### src/rtl/fir_coeff_pair_loader.sv
// Qualifies a packed FIR coefficient pair from the register word and applies it
// atomically on a channel-frame boundary once it has been stable long enough.
module fir_coeff_pair_loader #(
  parameter int unsigned SETTLE_CYCLES = 4,
  parameter int unsigned CNT_WIDTH     = 8,
  parameter logic [15:0] RESET_HI      = 16'h0000,
  parameter logic [15:0] RESET_LO      = 16'h0000
) (
  input  logic                 user_clk,
  input  logic                 user_rst_n,
  input  logic [31:0]          reg_data,
  input  logic                 frame_sync,
  output logic [15:0]          coef_hi,
  output logic [15:0]          coef_lo,
  output logic                 coef_valid,
  output logic                 update_pending,
  output logic [CNT_WIDTH-1:0] update_count
);

  localparam logic [31:0] RESET_WORD  = {RESET_HI, RESET_LO};
  localparam logic [7:0]  SETTLE_LAST = 8'(SETTLE_CYCLES - 1);

  typedef enum logic [1:0] {IDLE, SETTLE, PENDING, APPLY} state_t;

  state_t      state, state_d;
  logic [31:0] reg_q;
  logic [31:0] cand, cand_d;
  logic [7:0]  cnt, cnt_d;
  logic        apply;
  logic [31:0] active;

  assign active = {coef_hi, coef_lo};

  // Every decision uses the registered copy reg_q; reg_data is only sampled.
  always_comb begin
    // NOTE: every output of this block gets a default first so no path can infer a latch.
    state_d = state;
    cand_d  = cand;
    cnt_d   = cnt;
    apply   = 1'b0;
    case (state)
      IDLE: begin
        if (reg_q != active) begin
          cand_d  = reg_q;
          cnt_d   = '0;
          state_d = SETTLE;
        end
      end
      SETTLE: begin
        if (reg_q != cand) begin
          cand_d = reg_q;
          cnt_d  = '0;
        end else if (cnt == SETTLE_LAST) begin
          // A word that settled back onto the active pair needs no apply.
          state_d = (cand == active) ? IDLE : PENDING;
        end else begin
          cnt_d = cnt + 8'd1;
        end
      end
      PENDING: begin
        // A change beats a coincident frame_sync; the stale candidate is dropped.
        if (reg_q != cand) begin
          cand_d  = reg_q;
          cnt_d   = '0;
          state_d = SETTLE;
        end else if (frame_sync) begin
          state_d = APPLY;
        end
      end
      APPLY: begin
        apply   = 1'b1;
        state_d = IDLE;
      end
      default: state_d = IDLE;
    endcase
  end

  always_ff @(posedge user_clk or negedge user_rst_n) begin
    if (!user_rst_n) begin
      reg_q          <= RESET_WORD;
      cand           <= RESET_WORD;
      cnt            <= '0;
      state          <= IDLE;
      coef_hi        <= RESET_HI;
      coef_lo        <= RESET_LO;
      coef_valid     <= 1'b0;
      update_pending <= 1'b0;
      update_count   <= '0;
    end else begin
      // NOTE: non-blocking assignments so every flop samples pre-edge values.
      reg_q          <= reg_data;
      cand           <= cand_d;
      cnt            <= cnt_d;
      state          <= state_d;
      update_pending <= (state_d == PENDING);
      coef_valid     <= apply;
      if (apply) begin
        coef_hi      <= cand[31:16];
        coef_lo      <= cand[15:0];
        update_count <= update_count + CNT_WIDTH'(1);
      end
    end
  end

endmodule

### config.mk
export PLATFORM = asap7
export DESIGN_NAME = fir_coeff_pair_loader
export DESIGN_NICKNAME = d
export VERILOG_FILES = /design/src/rtl/fir_coeff_pair_loader.sv
export SDC_FILE = /design/constraint.sdc
export NUM_CORES = 1
export LEC_CHECK = 0
export BUFFER_PORTS_ARGS = -buffer_cell BUFx2_ASAP7_75t_R
export CORE_MARGIN = 1.5
export CORE_UTILIZATION = 65
export CORNER = TC
export CTS_BUF_LIST = BUFx8_ASAP7_75t_R
export DETAILED_ROUTE_END_ITERATION = 12
export PLACE_DENSITY = 0.92
export SLEW_MARGIN = 20
export SYNTH_ARGS = -nofsm -noshare
export SYNTH_HDL_FRONTEND = slang
export SYNTH_SLANG_ARGS = --single-unit
### constraint.sdc
# times in ps, capacitances in fF
create_clock -name user_clk -period 793 [get_ports user_clk]
set_input_delay 198.25 -clock user_clk [delete_from_list [all_inputs] [get_ports user_clk]]
set_output_delay 198.25 -clock user_clk [all_outputs]
set_load 1 [all_outputs]
==> results of run 1 <==
sequential cells by signal, indices dropped and copies added, names as in the netlist:
name,count
coef_lo,16
cnt,8
cand,32
reg_q,32
update_pending,1
coef_valid,1
coef_hi,16
state,2
update_count,8
cell families after synthesis:
group           count (synthesis)  synth area share (%)
compound gates                 84                  11.0
simple gates                  143                  15.7
xor+xnor                      102                  18.7
buf+inv                        72                  4.36
other cells                     1                0.0500
flops                         116                  50.2
area by class of cell:
type,instances,area share (%)
Clock buffer,22,3.70
Sequential cell,116,42.3
Tap cell,84,2.36
Inverter,55,2.31
Multi-Input combinational cell,329,38.2
Timing Repair Buffer,79,5.60
Tie cell,116,4.88
Clock inverter,9,0.603
worst max path at each step:
stage / to / slack, ps / depth (start not counted)
after floorplan: cand[15] / 495 / 7
after global placement: cand[27] / 389 / 6
after detailed placement: cand[22] / 382 / 6
after CTS: cand[30] / 371 / 6
after global routing: cand[30] / 352 / 6
final: cand[30] / 346 / 6
placed cells by master (no fill, tap or decap), types with 4 or more instances in the layout:
master,Yosys,routed
TIEHIx1,1,116
NAND2x1,37,37
INVx2,0,4
AOI21x1,32,32
XOR2x2,30,30
OR3x1,5,5
BUFx8,0,22
AND3x1,37,37
AND4x1,24,24
BUFx2,11,75
DFFASRHQNx1,116,116
AO221x1,5,5
OR4x1,10,10
BUFx3,3,4
INVx1,55,55
AND2x2,12,12
XNOR2x2,72,72
NOR2x1,10,10
OA21x2,33,33
synth_stat cells, drive strengths merged:
master     number  area (µm²)
OA31            1       0.219
OR4            10        1.02
AO22            1       0.131
AND2           12        1.05
OR2             1      0.0875
BUF            17        1.41
AOI21          32        3.73
NAND3           1       0.160
AND5            3       0.700
NOR2           10       0.875
OR3             5       0.437
XNOR2          72        11.5
NAND2          38        3.38
OA22            1       0.146
INV            55        2.41
AND3           38        3.44
AO32            2       0.233
XOR2           30        4.81
DFFASRHQN     116        44.0
OAI21           2       0.233
AO21            4       0.365
OA21           33        3.37
TIEHI           1      0.0437
AO221           5       0.729
OA211           1       0.117
AND4           25        2.57
AO31            1       0.233
AOI22           1       0.146
power breakdown:
part	switching (µW)	leakage, µW	internal, µW	total (µW)
registers	7.95	0.0189	122	130
clock network	67.7	0.00589	96.9	165
logic	13.4	0.0496	15.6	29.1
total	89.1	0.0743	235	324
per-layer routing:
| layer | global-route usage, % | wire (µm) | vias up |
|---|---|---|---|
| M1 | - | - | 1994 |
| M2 | 23.0 | 552 | 3163 |
| M3 | 20.9 | 886 | 535 |
| M4 | 4.06 | 255 | 86 |
| M5 | 3.40 | 74 | 0 |
| M6 | 0 | 0 | 0 |
| M7 | 0 | 0 | - |
critical path, stage by stage (launching register included):
cell and delay [ps]:
DFFASRHQNx1 73, XNOR2x2 38, AND4x1 37, AND4x1 38
AO21x2 74, NAND2x2 98, AOI21x1 34
stage by stage:
| step | setup WS (ps) | instance area (µm²) |
|---|---|---|
| final | 346 | 104 |
| after global routing | 352 | 104 |
| after CTS | 371 | 104 |
| after detailed placement | 382 | 99.5 |
| after global placement | 389 | 99.5 |
| after floorplan | 495 | 92.6 |
==> results_dict.tcl, run 1 <==
set metrics [dict create \
    clock_sinks 116 \
    nFillCells 529 \
    drt-total-wl_mm 1.77 \
    fin_crit_sh_pct 56.3 \
    critPathKind "reg -> reg" \
    hp-start "reg_q[5]" \
    gp_congestion 0.593 \
    critPathCaptureType "flip-flop" \
    viasPerCell 7.13 \
    hold_buffers 0 \
    finalNetCount 749 \
    yosysSeqAreaShare_pct 50.2 \
    ys_ff_latch 116 \
    syn_area_um2 87.6 \
    finClkSkew_ps 4.88 \
    clkSlewWorstSetupHoldPaths_ps 15 \
    power_uw 324 \
    cts_tree "built" \
    ys.warnings.count 1 \
    overflow 0 \
    min_path_cells 1 \
    rows 42 \
    core_area_um2 131 \
    worstPathRequired_ps 828 \
    clockBufferDepth 2 \
    drive_gt1_share_pct 36.9 \
    grt_pass1_wl_mm 2.82 \
    yosysUniqueCellTypes 35 \
    setup.worst_path.start_class "flip-flop" \
    routedWlPerCell_um 2.18 \
    r2r_end "cand[30]" \
    die_h_um 14.6 \
    drc 0 \
    dr.pass1.iters 4 \
    drtIter0Drc 147 \
    io_pins 77 \
    maxCapViolCount 0 \
    postCtsSetupBuffers 0 \
    max-slew-margin-rel_pct 38.9 \
    hold-worst-slack_ps 62.7 \
    grt_max_degree 60 \
    die_w_um 14.6 \
    seq_area_um2 44.0 \
    max_freq_mhz 2240 \
    grt_use_total_pct 10.5 \
    io_buffers 76 \
    start_util_pct 66.8 \
    cts_resized 0 \
    dp.cells 779 \
    syn_to_final_growth_pct 18.7 \
    peakVddDrop_v 0.00180 \
    tns_ps 0 \
    route.vias.total 5778 \
    ant_nets 0 \
    root_buffer "BUFx8" \
    clock_latency_ps 63 \
    r2r_setup_slack_ps 346 \
    setup_viol 0 \
    syn_area_per_cell_um2 0.169 \
    status "complete, no violations" \
    r2r-start "reg_q[22]" \
    dieArea_um2 213 \
    dp_hpwl_mm 1.29 \
    rsz0062_at_grt "no" \
    slew_violations 0 \
    hold-path-endpoint "cand[5]" \
    crit_path_start "reg_q[22]" \
    syn-instance-count 518 \
    cts_made_buffers 17 \
    hold_path.class "reg -> reg" \
    critPathArrivalTime_ps 482 \
    diodes 0 \
    worst_pin_slew_ps 196 \
    multi_input_area_um2 39.7 \
    leakage_uw 0.0743 \
    finalCriticalPeriod_ps 447 \
    grt_pass1_vias 5358 \
    fin_util_pct 79.3 \
    critPathMaxFanout 34 \
    layoutNonFillerInstCount 810 \
    htree_levels 4 \
    reg2reg_depth 6 \
    hold_violations 0 \
    power_per_cell_area_nw_per_um2 3120 \
]
Note: power is estimated with default switching activity, not from simulation.
==> run 2: changes to the inputs <==
Settings changed: CORE_UTILIZATION 65 to 61, PLACE_DENSITY 0.92 to 0.87.
Clock period 793 ps to 420 ps, I/O delays scaled along.
==> results_dict.tcl, run 2 (synthesis results as in run 1) <==
set metrics [dict create \
    status "complete, no violations" \
    dp_hpwl_mm 1.28 \
    drive_gt1_share_pct 37.4 \
    maxCapViolCount 0 \
    drtIter0Drc 170 \
    reg2reg_depth 7 \
    r2r_end "update_pending" \
    grt_pass1_wl_mm 2.75 \
    overflow 0 \
    clkSlewWorstSetupHoldPaths_ps 17 \
    cts_made_buffers 17 \
    cp_slowest_cell "DFFASRHQNx1" \
    dieArea_um2 224 \
    grt_pass1_vias 5259 \
    hold_violations 0 \
    critPathMaxFanout 33 \
    clockBufferDepth 2 \
    setup_viol 0 \
    rsz0062_at_grt "no" \
    viasPerCell 6.87 \
    grt_max_degree 117 \
    fin_crit_sh_pct 84.5 \
    layoutNonFillerInstCount 818 \
    critPathArrivalTime_ps 399 \
    die_w_um 15.0 \
    leakage_uw 0.0766 \
    route.vias.total 5617 \
    crit_path_start "cand[13]" \
    start_util_pct 63.2 \
    mostFrequentLayoutCells "DFFASRHQNx1, TIEHIx1, BUFx2" \
    r2r_setup_slack_ps 65 \
    hp-start "reg_data[13]" \
    min_path_cells 1 \
    r2r-start "cand[13]" \
    drt-total-wl_mm 1.75 \
    syn_to_final_growth_pct 20.0 \
    wl_m3_um 915 \
    cts_resized 0 \
    nFillCells 584 \
    cts_tree "built" \
    hold_buffers 0 \
    tns_ps 0 \
    max_freq_mhz 2820 \
    worst_pin_slew_ps 124 \
    cp_cell_sequence "XNOR2x2 -> AND4x1 -> AND5x2 -> AO31x2 -> BUFx3 -> AND2x2 -> AND3x1" \
    clock_sinks 116 \
    finalNetCount 754 \
    diodes 0 \
    die_h_um 15.0 \
    critPathKind "reg -> reg" \
    max-slew-margin-rel_pct 61.3 \
    clock_latency_ps 66 \
    io_buffers 76 \
    core_area_um2 139 \
    htree_levels 4 \
    slew_violations 0 \
    peakVddDrop_v 0.00260 \
    finClkSkew_ps 6.40 \
    finalCriticalPeriod_ps 355 \
    power_uw 619 \
    ant_nets 0 \
    gp_congestion 0.578 \
    postCtsSetupBuffers 0 \
    cp-endpoint "update_pending" \
    slowest_delay_ps 77 \
    grt_use_total_pct 9.61 \
    m4_length_um 207 \
    setup.worst_path.start_class "flip-flop" \
    critPathCaptureType "flip-flop" \
    root_buffer "BUFx8" \
    m2Wirelength_um 579 \
    hold_path.class "in -> reg" \
    power_per_cell_area_nw_per_um2 5890 \
    drc 0 \
    dp.cells 785 \
    worstPathRequired_ps 464 \
    dr.pass1.iters 6 \
    rows 43 \
    top_regs "cand: 32 flops, reg_q: 32 flops" \
    routedWlPerCell_um 2.14 \
    io_pins 77 \
]
[run 2: cell count changes in the layout (fill, tap and decap cells not counted)]
cell and delta:
BUFx6f +3, INVx2 -1, INVx3 -2, INVx4 +1
BUFx8 -1, BUFx24 +1, BUFx3 +1, INVx5 +4
[run 2: worst min path at each step]
stage	to	slack, ps
after floorplan	cand[10]	63
after global placement	cand[5]	65
after detailed placement	cand[19]	67
after CTS	reg_q[28]	40
after global routing	reg_q[23]	37
final	reg_q[13]	40
[run 2: cell type report]
cell class              count  area [µm²]  area share (%)
tie cells                 116        5.07            4.83
well taps                  86        2.51            2.39
flip-flops and latches    116        44.0            41.9
inverters                  55        2.41            2.29
clock inverters            11       0.919           0.874
multi-input cells         329        39.7            37.8
clock buffers              21        3.67            3.50
repair buffers             84        6.78            6.45
[run 2: worst max-delay path: cells and delay by family, from the launching register on]
family	cells	cell delay [ps]
DFF	1	77
buffers and inverters	1	49
and+or+nand+nor	4	136
xor gates and xnor gates	1	36
AOI/OAI and AO/OA	1	31
[run 2: routing by layer]
| layer | track usage, % | up-vias |
|---|---|---|
| M1 | - | 2005 |
| M2 | 20.3 | 3117 |
| M3 | 20.0 | 434 |
| M4 | 3.85 | 59 |
| M5 | 2.98 | 2 |
| M6 | 0 | 0 |
| M7 | 0 | - |
[run 2: power breakdown]
part / internal [µW] / switching [µW]
Combinational: 30.9 / 25.5
Sequential: 231 / 14.4
Clock: 180 / 138
Total: 441 / 178
[run 2: through the flow]
step                      hold slack [ps]  utilization (%)  area (µm²)  setup WS (ps)
after detailed placement             67.2             72.2         100           73.7
after global routing                 37.4             75.8         105           57.9
after global placement               64.5             72.2         100           73.5
after CTS                            39.7             75.5         105           69.6
after floorplan                      63.3                -        92.6            122
final                                40.0             75.8         105           64.9
==> run 3: changes to the inputs <==
Clock period 420 ps to 330 ps, I/O delays scaled along.
==> results_dict.tcl, run 3 (synthesis results as in run 1) <==
set metrics [dict create \
    clockBufferDepth 2 \
    hold-worst-slack_ps 20.8 \
    clock_latency_ps 62 \
    worst_pin_slew_ps 109 \
    worstPathRequired_ps 373 \
    r2r_setup_slack_ps 14 \
    design_area_um2 108 \
    slowest_delay_ps 71 \
    overflow 0 \
    setup_viol 0 \
    cts_tree "built" \
    drt-total-wl_mm 1.86 \
    start_util_pct 63.2 \
    clock_sinks 116 \
    drive_gt1_share_pct 39.9 \
    slew_violations 0 \
    mostFrequentLayoutCells "DFFASRHQNx1, TIEHIx1, BUFx2" \
    root_buffer "BUFx8" \
    max_freq_mhz 3160 \
    critPathCaptureType "flip-flop" \
    setup.worst_path.start_class "flip-flop" \
    finalNetCount 787 \
    io_buffers 76 \
    cts_made_buffers 17 \
    cp_cell_sequence "XNOR2x2 -> AND4x1 -> AND4x2 -> AND4x1 -> OR3x1 -> AO221x1" \
    htree_levels 4 \
    power_per_cell_area_nw_per_um2 7230 \
    post-route-worst-setup-slack_ps 13.7 \
    max-slew-margin-rel_pct 66.0 \
    core_area_um2 139 \
    finalCriticalPeriod_ps 316 \
    hold_buffers 0 \
    reg2reg_depth 6 \
    io_pins 77 \
    cts_resized 0 \
    wl_m3_um 955 \
    rsz0062_at_grt "no" \
    syn_to_final_growth_pct 22.9 \
    status "complete, no violations" \
    m2Wirelength_um 596 \
    cp_slowest_cell "DFFASRHQNx1" \
    grt_max_degree 44 \
    clkSlewWorstSetupHoldPaths_ps 15 \
    drtIter0Drc 163 \
    min_path_cells 1 \
    ant_nets 0 \
    critPathMaxFanout 7 \
    dr.pass1.iters 4 \
    diodes 0 \
    hold_violations 0 \
    critPathKind "reg -> reg" \
    postCtsSetupBuffers 0 \
    hold_path.class "in -> reg" \
    tns_ps 0 \
    grt_use_total_pct 10.2 \
    grt_pass1_vias 5516 \
    viasPerCell 6.87 \
    maxCapViolCount 0 \
    dp_slack_ps 16.7 \
    dp_hpwl_mm 1.40 \
    gp_congestion 0.601 \
    postPlaceCellArea_um2 103 \
    finClkSkew_ps 4.12 \
    leakage_uw 0.0804 \
    routedWlPerCell_um 2.19 \
    path_common_cell "AND4x1" \
    top_regs "cand: 32 flops, reg_q: 32 flops" \
    die_h_um 15.0 \
    rows 43 \
    drc 0 \
    power_uw 778 \
    route.vias.total 5841 \
    dieArea_um2 224 \
    m4_length_um 254 \
    peakVddDrop_v 0.00374 \
    die_w_um 15.0 \
    grt_pass1_wl_mm 2.90 \
    fin_crit_sh_pct 95.8 \
    critPathArrivalTime_ps 359 \
]
[run 3: cell count changes in the layout (fill, tap and decap cells not counted), sizes merged]
cell | previous run | this run
BUF | 105 | 138
INV | 66 | 65
[run 3: cell type report]
type,count,area [µm²]
multi-input combinational,329,39.7
fill,612,31.0
clock buffer,21,3.67
tie,116,5.07
inverter,55,2.41
sequential,116,44.0
tap,86,2.51
clock inverter,10,0.685
timing repair buffer,117,9.55
[run 3: path summary, 6_finish.rpt]
check / startpoint / end
worst min register to register: reg_q[10] / cand[10]
worst min-delay path: reg_data[29] / reg_q[29]
worst max-delay path: reg_q[3] / cnt[4]
max in group asynchronous: user_rst_n / coef_lo[8]
worst max register to register: reg_q[3] / cnt[4]
min in group asynchronous: user_rst_n / coef_lo[3]
[run 3: stage by stage]
step / std cells / utilization [%]
2_1_floorplan: 633 / -
3_3_place_gp: 819 / 74.5
3_5_place_dp: 819 / 74.5
4_1_cts: 850 / 77.7
5_1_grt: 850 / 77.7
6_report: 850 / 77.7
[run 3: power by group]
| part | internal, µW | switching, µW |
|---|---|---|
| Combinational | 44.0 | 38.8 |
| Sequential | 294 | 14.1 |
| Clock | 224 | 164 |
| Total | 561 | 217 |
[run 3: worst max-delay path: cells and delay by family, from the launching register on]
kind	cells	cell delay, ps
simple gates	4	151
flops	1	71
xor+xnor	1	37
compound gates	1	35
[run 3: per-layer routing]
metal / part of all wire [%] / global-route usage (%) / vias up
M1: - / - / 2070
M2: 32 / 22.3 / 3232
M3: 51 / 21.2 / 472
M4: 14 / 3.53 / 67
M5: 2.8 / 2.78 / 0
M6: 0 / 0 / 0
M7: 0 / 0 / -
